## src/rtl/seg_scan_ctrl_pkg.sv

```systemverilog
// Shared segment constants and polarity helper for the seg_scan_ctrl slice.
// Package seg_pkg: active-high GFEDCBA hex table, off pattern, slot phase enum.
package seg_pkg;

  typedef enum logic [0:0] {
    SLOT_BLANK = 1'b0,
    SLOT_SHOW  = 1'b1
  } slot_e;

  localparam logic [6:0] SEG_OFF = 7'h00;

  localparam logic [6:0] SEG_HEX [16] = '{
    7'h3F, 7'h06, 7'h5B, 7'h4F, 7'h66, 7'h6D, 7'h7D, 7'h07,
    7'h7F, 7'h6F, 7'h77, 7'h7C, 7'h39, 7'h5E, 7'h79, 7'h71
  };

  function automatic logic [6:0] seg_polarity(input logic [6:0] pattern, input logic com_anode);
    return com_anode ? ~pattern : pattern;
  endfunction

endpackage

```

## src/rtl/seg_hex_decode.sv

```systemverilog
// Combinational hex nibble to seven-segment pattern, with panel polarity applied.
module seg_hex_decode
  import seg_pkg::*;
#(
  parameter bit COM_ANODE = 1'b1
) (
  input  logic [3:0] nibble,
  output logic [6:0] pattern
);

  assign pattern = seg_polarity(SEG_HEX[nibble], COM_ANODE);

endmodule

```

## src/rtl/seg_scan_ctrl.sv

```systemverilog
// Time-multiplexed N-digit seven-segment scanner with per-frame input snapshot.
// Optional build macro LEADING_ZERO_BLANK_EN suppresses leading zero digits.
module seg_scan_ctrl
  import seg_pkg::*;
#(
  parameter int DIGITS      = 4,
  parameter int SCAN_DIV    = 50000,
  parameter int BLANK_CYC   = 16,
  parameter bit COM_ANODE   = 1'b1,
  parameter bit DIG_ACT_LOW = 1'b1
) (
  input  logic                  clk,
  input  logic                  rst_n,
  input  logic                  en,
  input  logic [4*DIGITS-1:0]   value,
  input  logic [DIGITS-1:0]     dp_in,
  input  logic [DIGITS-1:0]     blank_mask,
  output logic [6:0]            seg,
  output logic                  dp,
  output logic [DIGITS-1:0]     dig_sel,
  output logic                  frame_start
);

  localparam int PW = (SCAN_DIV > 1) ? $clog2(SCAN_DIV) : 1;
  localparam int IW = (DIGITS > 1) ? $clog2(DIGITS) : 1;
  localparam logic [PW-1:0]     PRESC_LAST = PW'(SCAN_DIV - 1);
  localparam logic [IW-1:0]     IDX_LAST   = IW'(DIGITS - 1);
  localparam logic [6:0]        SEG_IDLE   = seg_polarity(SEG_OFF, COM_ANODE);
  localparam logic              DP_IDLE    = COM_ANODE;
  localparam logic [DIGITS-1:0] DIG_IDLE   = {DIGITS{DIG_ACT_LOW}};

  logic [PW-1:0]       presc_r;
  logic [IW-1:0]       idx_r;
  logic                first_r;
  logic [4*DIGITS-1:0] shadow_value_r;
  logic [DIGITS-1:0]   shadow_dp_r;
  logic [DIGITS-1:0]   shadow_mask_r;
  logic [6:0]          seg_r;
  logic                dp_r;
  logic [DIGITS-1:0]   dig_sel_r;
  logic                frame_start_r;

  logic                wrap_s;
  logic                frame_wrap_s;
  logic                snap_s;
  logic                show_s;
  slot_e               slot_s;
  logic [3:0]          nibble_s;
  logic [6:0]          dec_s;
  logic [DIGITS-1:0]   onehot_s;
  logic [DIGITS-1:0]   mask_next_s;

  assign wrap_s       = (presc_r == PRESC_LAST);
  assign frame_wrap_s = wrap_s && (idx_r == IDX_LAST);
  // first_r covers the very first enabled tick, when the shadows still hold reset zeros
  assign snap_s       = en && (first_r || frame_wrap_s);

  generate
    if (BLANK_CYC == 0) begin : g_no_blank
      assign slot_s = SLOT_SHOW;
    end else begin : g_blank
      assign slot_s = (presc_r < PW'(BLANK_CYC)) ? SLOT_BLANK : SLOT_SHOW;
    end
  endgenerate

  assign nibble_s = shadow_value_r[{idx_r, 2'b00} +: 4];
  assign onehot_s = DIGITS'(1'b1) << idx_r;
  assign show_s   = en && !first_r && (slot_s == SLOT_SHOW) && !shadow_mask_r[idx_r];

  seg_hex_decode #(
    .COM_ANODE (COM_ANODE)
  ) u_dec (
    .nibble  (nibble_s),
    .pattern (dec_s)
  );

`ifdef LEADING_ZERO_BLANK_EN
  logic [DIGITS-1:0] lz_s;
  logic              lz_run_s;

  // Mark zero digits that sit above the most significant non-zero digit.
  always_comb begin
    lz_s     = '0;
    lz_run_s = 1'b1;
    for (int i = DIGITS - 1; i >= 1; i--) begin
      lz_run_s = lz_run_s && (value[4*i +: 4] == 4'h0);
      lz_s[i]  = lz_run_s && !dp_in[i];
    end
  end

  assign mask_next_s = blank_mask | lz_s;
`else
  assign mask_next_s = blank_mask;
`endif

  // Scan position counters and once-per-frame input snapshot.
  always_ff @(posedge clk or negedge rst_n) begin
    if (!rst_n) begin
      presc_r        <= '0;
      idx_r          <= '0;
      first_r        <= 1'b1;
      shadow_value_r <= '0;
      shadow_dp_r    <= '0;
      shadow_mask_r  <= '0;
    end else if (en) begin
      presc_r <= wrap_s ? '0 : presc_r + 1'b1;
      if (wrap_s) begin
        idx_r <= (idx_r == IDX_LAST) ? '0 : idx_r + 1'b1;
      end
      first_r <= 1'b0;
      if (snap_s) begin
        shadow_value_r <= value;
        shadow_dp_r    <= dp_in;
        shadow_mask_r  <= mask_next_s;
      end
    end
  end

  // Registered pin drivers: every output switches together on one edge.
  always_ff @(posedge clk or negedge rst_n) begin
    if (!rst_n) begin
      seg_r         <= SEG_IDLE;
      dp_r          <= DP_IDLE;
      dig_sel_r     <= DIG_IDLE;
      frame_start_r <= 1'b0;
    end else begin
      frame_start_r <= snap_s;
      seg_r         <= show_s ? dec_s : SEG_IDLE;
      dp_r          <= show_s ? (shadow_dp_r[idx_r] ^ COM_ANODE) : DP_IDLE;
      dig_sel_r     <= show_s ? (onehot_s ^ DIG_IDLE) : DIG_IDLE;
    end
  end

  assign seg         = seg_r;
  assign dp          = dp_r;
  assign dig_sel     = dig_sel_r;
  assign frame_start = frame_start_r;

endmodule
```

## config.mk

```make
export PLATFORM = asap7
export DESIGN_NAME = seg_scan_ctrl
export DESIGN_NICKNAME = d
export VERILOG_FILES = /design/src/rtl/seg_scan_ctrl_pkg.sv /design/src/rtl/seg_hex_decode.sv /design/src/rtl/seg_scan_ctrl.sv
export SDC_FILE = /design/constraint.sdc
export NUM_CORES = 1
export LEC_CHECK = 0
export BUFFER_PORTS_ARGS = -buffer_cell BUFx2_ASAP7_75t_R
export CORE_MARGIN = 1.2
export CORE_UTILIZATION = 40
export CORNER = TC
export CTS_CLUSTER_DIAMETER = 15
export DETAILED_ROUTE_END_ITERATION = 8
export MAX_ROUTING_LAYER = M5
export PLACE_DENSITY_LB_ADDON = 0.3
export SYNTH_ARGS = -nofsm -noshare
export SYNTH_HDL_FRONTEND = slang
export SYNTH_SLANG_ARGS = --single-unit
```

## constraint.sdc

```tcl
# times in ps, capacitances in fF
create_clock -name clk -period 490 [get_ports clk]
set_input_delay 49 -clock clk [delete_from_list [all_inputs] [get_ports clk]]
set_output_delay 49 -clock clk [all_outputs]
set_load 10 [all_outputs]
```

==> results.json, run 1 <==
{
  "leakage_nw": 32.3,
  "ios": 40,
  "nFillCells": 563,
  "setup_viol": 0,
  "global_route_wire_length_before_repair_um": 1270,
  "worstHoldPathType": "in -> reg",
  "power_density_nw_per_um2": 6210,
  "cts_buffers": 5,
  "detailedPlace.worstSlack_ps": 131,
  "clock_tree.buffer_depth": 2,
  "max_cap_viol_count": 0,
  "worst_setup_hold_path_clk_slew_ps": 49,
  "cp.required_ps": 536,
  "n_antenna_cell": 0,
  "drtAntennaViolNets": 0,
  "postCtsSetupBuffers": 0,
  "cts_root_buffer": "BUFx2",
  "reg2reg_from": "presc_r[1]",
  "area_of_the_die_um2": 165,
  "post-route-period-util_pct": 75.3,
  "worst_setup_path_start_kind": "flop",
  "most_common_library_cell_in_the_layout_ignoring_fill_and_taps": "BUFx2",
  "mostFrequentLayoutCells": "BUFx2, DFFASRHQNx1, TIEHIx1",
  "synth-seq-area-share_pct": 48.6,
  "layout_min_cycle_time_ps": 369,
  "worst_ir_drop_vdd_uv": 2280,
  "outcome": "complete, no violations",
  "htree_levels": 2,
  "grt_setup_unrepaired": "no",
  "critical_path.max_fanout": 25,
  "grt_use_total_pct": 7.56,
  "synth.yosys.warnings": 1,
  "layout-drive-gt1-share_pct": 37.5,
  "relSlewSlack_pct": 17.1,
  "rows": 38,
  "hold_ws_ps": 10.1,
  "skew_ps": 7.36,
  "worst_setup_path_startpoint": "presc_r[1]",
  "hold_viol_final": 0,
  "die-width_um": 12.8,
  "synth.lib_cells_used.distinct": 32,
  "cts_hold_repair.buffers": 23,
  "routed_via_density": 6.07,
  "cts_repair_resized_insts": 0,
  "tightestPinTransition_ps": 265,
  "clock_sinks": 56,
  "design.core.area_um2": 106,
  "async_reset_ff_share_pct": 100,
  "synthToLayoutAreaGrowth_pct": 20.4,
  "routedWlPerCell_um": 1.55,
  "final_net_count": 431,
  "cts_tree": "built",
  "totalNegativeSetupSlack_ps": 0,
  "syn_inst": 289,
  "die-height_um": 12.8,
  "postSynthAreaPerCell_um2": 0.151,
  "route.detailed.drc": 0,
  "synth_seq_cells": 56,
  "global_route.overflow_total": 0,
  "grt_max_degree": 57,
  "min-delay-start": "en",
  "critPathArrivalTime_ps": 415,
  "slew_viol_final": 0,
  "initial_standard_cell_utilization_of_the_core_pct": 41.0,
  "globalplace.congestion": 0.635,
  "wl_um": 745,
  "multi_input_comb_area_um2": 19.3,
  "achievable-frequency_mhz": 2710,
  "area_occupied_by_registers_um2": 21.2,
  "via_count_of_the_first_global_routing_pass": 2736,
  "post-route-worst-setup-slack_ps": 121,
  "hpwlAfterDp_um": 545,
  "worst-setup-path-type": "reg -> reg",
  "clkLatencyLatePin_ps": 61,
  "port-buffer-count": 39,
  "detail_route.iter0.violations": 138,
  "mapped_area_um2": 43.7,
  "first_pass_iters": 4,
  "crit_end_element": "flop",
  "synthFlopType": "DFFASRHQNx1",
  "vias_after_detailed_routing": 2922
}
[cell usage after synthesis (all sizes together), types with 6 or more instances]
| cell | instances | area share, % |
|---|---|---|
| DFFASRHQN | 56 | 49 |
| INV | 41 | 4.1 |
| AND3 | 30 | 6.0 |
| AO21 | 28 | 6.2 |
| AND2 | 17 | 3.4 |
| BUF | 14 | 2.9 |
| NAND2 | 14 | 2.9 |
| OR3 | 14 | 2.8 |
| OA211 | 13 | 3.5 |
| XOR2 | 8 | 2.9 |
| AO211 | 6 | 3.2 |
| AOI211 | 6 | 2.4 |
[final cells by class]
class | count | area share [%]
multi-input cells | 177 | 36.8
well taps | 76 | 4.22
tie cells | 56 | 4.66
flip-flops and latches | 56 | 40.4
inverters | 41 | 3.41
clock buffers | 6 | 0.832
clock inverters | 2 | 0.361
repair buffers | 67 | 9.38
[where the power goes]
part / internal, mW / total [mW] / switching (mW)
Sequential: 0.139 / 0.163 / 0.0232
Combinational: 0.0561 / 0.106 / 0.0496
Clock: 0.0149 / 0.0580 / 0.0431
[worst max-delay path: stages (launching register included)]
cell	delay, ps
DFFASRHQNx1	79
OR2x2	33
OR4x1	51
OR5x1	51
BUFx3	38
NAND2x2	57
AO21x2	39
[per-layer routing]
layer	up-vias	wire [um]	track usage, %	part of all wire (%)
M7	-	0	-	0
M4	21	58	1.81	7.8
M2	1591	319	14.3	43
M1	1168	-	-	-
M6	0	0	-	0
M3	142	344	10.6	46
M5	0	23	1.88	3.1
[sequential cells by signal, indices dropped and copies added (netlist names)]
name            count
presc_r            16
shadow_value_r     16
seg                 7
dig_sel             4
shadow_dp_r         4
shadow_mask_r       4
idx_r               2
dp                  1
first_r             1
frame_start         1
[cells by family (layout without fill, tap and decap cells)]
family,Yosys count,in the layout,share of synthesized area [%]
simple gates,98,98,20.4
compound gates,67,67,19.5
flops,56,56,48.6
buf+inv,55,116,7.01
xor+xnor,11,11,4.04
fa+ha+maj,1,1,0.301
other cells,1,56,0.100
[path summary, 6_finish.rpt]
check                               endpoint  cells past startpoint  slack (ps)
hold reg to reg                      first_r                      1          60
setup / recovery           shadow_value_r[1]                      6         121
max in group asynchronous             seg[3]                      1         353
hold / removal                       first_r                      3          10
setup reg to reg           shadow_value_r[1]                      6         121
min in group asynchronous         presc_r[8]                      1          32
[metrics by stage]
step	power [mW]	utilization (%)	instance area (um^2)	instances
finish	0.326	49.4	52.6	481
global placement	0.268	47.1	50.1	448
CTS	0.329	49.3	52.4	479
global route	0.339	49.4	52.6	481
detailed placement	0.269	47.1	50.1	448
floorplan	0.251	-	46.1	344
No activity file was read; power rests on OpenSTA's default activity.
==> inputs of run 2 (changes only) <==
==> constraint.sdc (replaced) <==
# times in ps, capacitances in fF
create_clock -name clk -period 380 [get_ports clk]
set_input_delay 38 -clock clk [delete_from_list [all_inputs] [get_ports clk]]
set_output_delay 38 -clock clk [all_outputs]
set_load 10 [all_outputs]
==> run 2 against run 1 <==
Compared with the run above:
- design area is 0.97% higher
- critical path depth is 1 lower
- first-iteration DRC count is 70% lower
- clock power is 42% higher
- wire length is 3.6% higher
- sequential cell count stayed put
- clock-buffer cell count is 1 higher
- clock skew is 0.86 ps lower
- via count is 2.5% higher
- largest power group unchanged
==> results.json, run 2 (synthesis results as in run 1) <==
{
  "post-route-period-util_pct": 92.4,
  "p_sw_mw": 0.145,
  "area_of_the_die_um2": 165,
  "hold_ws_ps": 7.37,
  "fin_area_um2": 53.1,
  "critPathArrivalTime_ps": 410,
  "achievable-frequency_mhz": 2850,
  "n_antenna_cell": 0,
  "r2r-end": "seg[0]",
  "final_net_count": 436,
  "skew_ps": 6.50,
  "slew_viol_final": 0,
  "leakage_nw": 33.1,
  "port-buffer-count": 39,
  "detail_route.iter0.violations": 42,
  "die-height_um": 12.8,
  "worst-setup-path-type": "reg -> reg",
  "worstHoldPathType": "in -> reg",
  "critical_path.max_fanout": 15,
  "totalNegativeSetupSlack_ps": 0,
  "wl_um": 772,
  "clock_sinks": 56,
  "cts_tree": "built",
  "layout-drive-gt1-share_pct": 38.1,
  "cts_root_buffer": "BUFx2",
  "relSlewSlack_pct": 41.1,
  "global_route_wire_length_before_repair_um": 1310,
  "grt_use_total_pct": 7.75,
  "reg2reg_from": "idx_r[0]",
  "cp.required_ps": 439,
  "worst_setup_hold_path_clk_slew_ps": 48,
  "dpl-instance-area_um2": 50.5,
  "holdPathStages": 3,
  "clockPowerShare_pct": 19.2,
  "worst_ir_drop_vdd_uv": 2840,
  "tightestPinTransition_ps": 189,
  "die-width_um": 12.8,
  "hold_viol_final": 0,
  "design.core.area_um2": 106,
  "cts_repair_resized_insts": 0,
  "crit_end_element": "flop",
  "drtAntennaViolNets": 0,
  "power.share.sequential_pct": 48.5,
  "power_density_nw_per_um2": 8080,
  "intPower_mw": 0.284,
  "grt_setup_unrepaired": "no",
  "routed_via_density": 6.18,
  "most_common_library_cell_in_the_layout_ignoring_fill_and_taps": "BUFx2",
  "routedWlPerCell_um": 1.59,
  "max_cap_viol_count": 0,
  "ios": 40,
  "capture_endpoint_of_the_worst_hold_path": "shadow_value_r[15]",
  "vias_after_detailed_routing": 2995,
  "hpwlAfterDp_um": 562,
  "clkLatencyLatePin_ps": 59,
  "global_route.overflow_total": 0,
  "min-delay-start": "value[15]",
  "reg2reg_setup_slack_ps": 29,
  "cts_hold_repair.buffers": 25,
  "switching_share_pct": 33.8,
  "clock_tree.buffer_depth": 2,
  "reg2regPathDepth": 5,
  "synthToLayoutAreaGrowth_pct": 21.6,
  "postCtsSetupBuffers": 0,
  "mostFrequentLayoutCells": "BUFx2, DFFASRHQNx1, TIEHIx1",
  "initial_standard_cell_utilization_of_the_core_pct": 41.0,
  "via_count_of_the_first_global_routing_pass": 2825,
  "first_pass_iters": 3,
  "route.detailed.drc": 0,
  "cts_buffers": 5,
  "layout_min_cycle_time_ps": 351,
  "globalplace.congestion": 0.634,
  "worst_setup_path_start_kind": "flop",
  "grt_max_degree": 40,
  "setup_viol": 0,
  "rows": 38,
  "pwr-share-comb_pct": 32.3,
  "htree_levels": 2,
  "outcome": "complete, no violations"
}
==> run 2: final cells by class <==
type,instances,area [um^2]
fill,551,53.3
sequential,56,21.2
multi-input combinational,177,19.3
timing repair buffer,72,5.35
tie,56,2.45
tap,76,2.22
inverter,41,1.79
clock buffer,7,0.714
==> run 2: stage by stage <==
stage                     total power, mW  std cells  utilization (%)  setup slack (ps)
after global placement              0.346        452             47.4              43.3
after global routing                0.445        485             49.9              16.7
final                               0.429        485             49.9              28.9
after floorplan                     0.323        344                -              72.7
after detailed placement            0.347        452             47.4              36.4
after CTS                           0.431        484             49.8              30.5
==> run 2: worst max-delay path, stage by stage (launching register included) <==
cell,delay (ps)
DFFASRHQNx1,103
INVx1,85
AOI211x1,55
OA211x2,46
OA211x2,31
OR3x1,29
==> run 2: metal layers <==
layer,vias to the layer above,wire length (um),part of all wire [%],GRT usage (%)
M7,-,0,0,-
M6,0,0,0,-
M5,0,23,3.0,1.84
M4,17,57,7.4,1.69
M3,142,365,47,11.9
M2,1659,326,42,13.6
M1,1177,-,-,-
==> run 2: power by group through the flow <==
stage / sequential [mW] / clock [mW] / combinational, mW
2_1_floorplan: 0.209 / 0 / 0.115
3_3_place_gp: 0.213 / 0 / 0.133
3_5_place_dp: 0.213 / 0 / 0.134
4_1_cts: 0.208 / 0.0849 / 0.138
5_1_grt: 0.210 / 0.0897 / 0.145
6_report: 0.208 / 0.0824 / 0.138
==> run 2: how the worst max path moves through the flow <==
stage                  end        from  slack (ps)  depth (start not counted)
2_1_floorplan  presc_r[13]  presc_r[4]          73                          6
3_3_place_gp        seg[0]    idx_r[0]          43                          5
3_5_place_dp        seg[0]    idx_r[0]          36                          5
4_1_cts             seg[0]    idx_r[0]          31                          5
5_1_grt             seg[0]    idx_r[0]          17                          5
6_report            seg[0]    idx_r[0]          29                          5
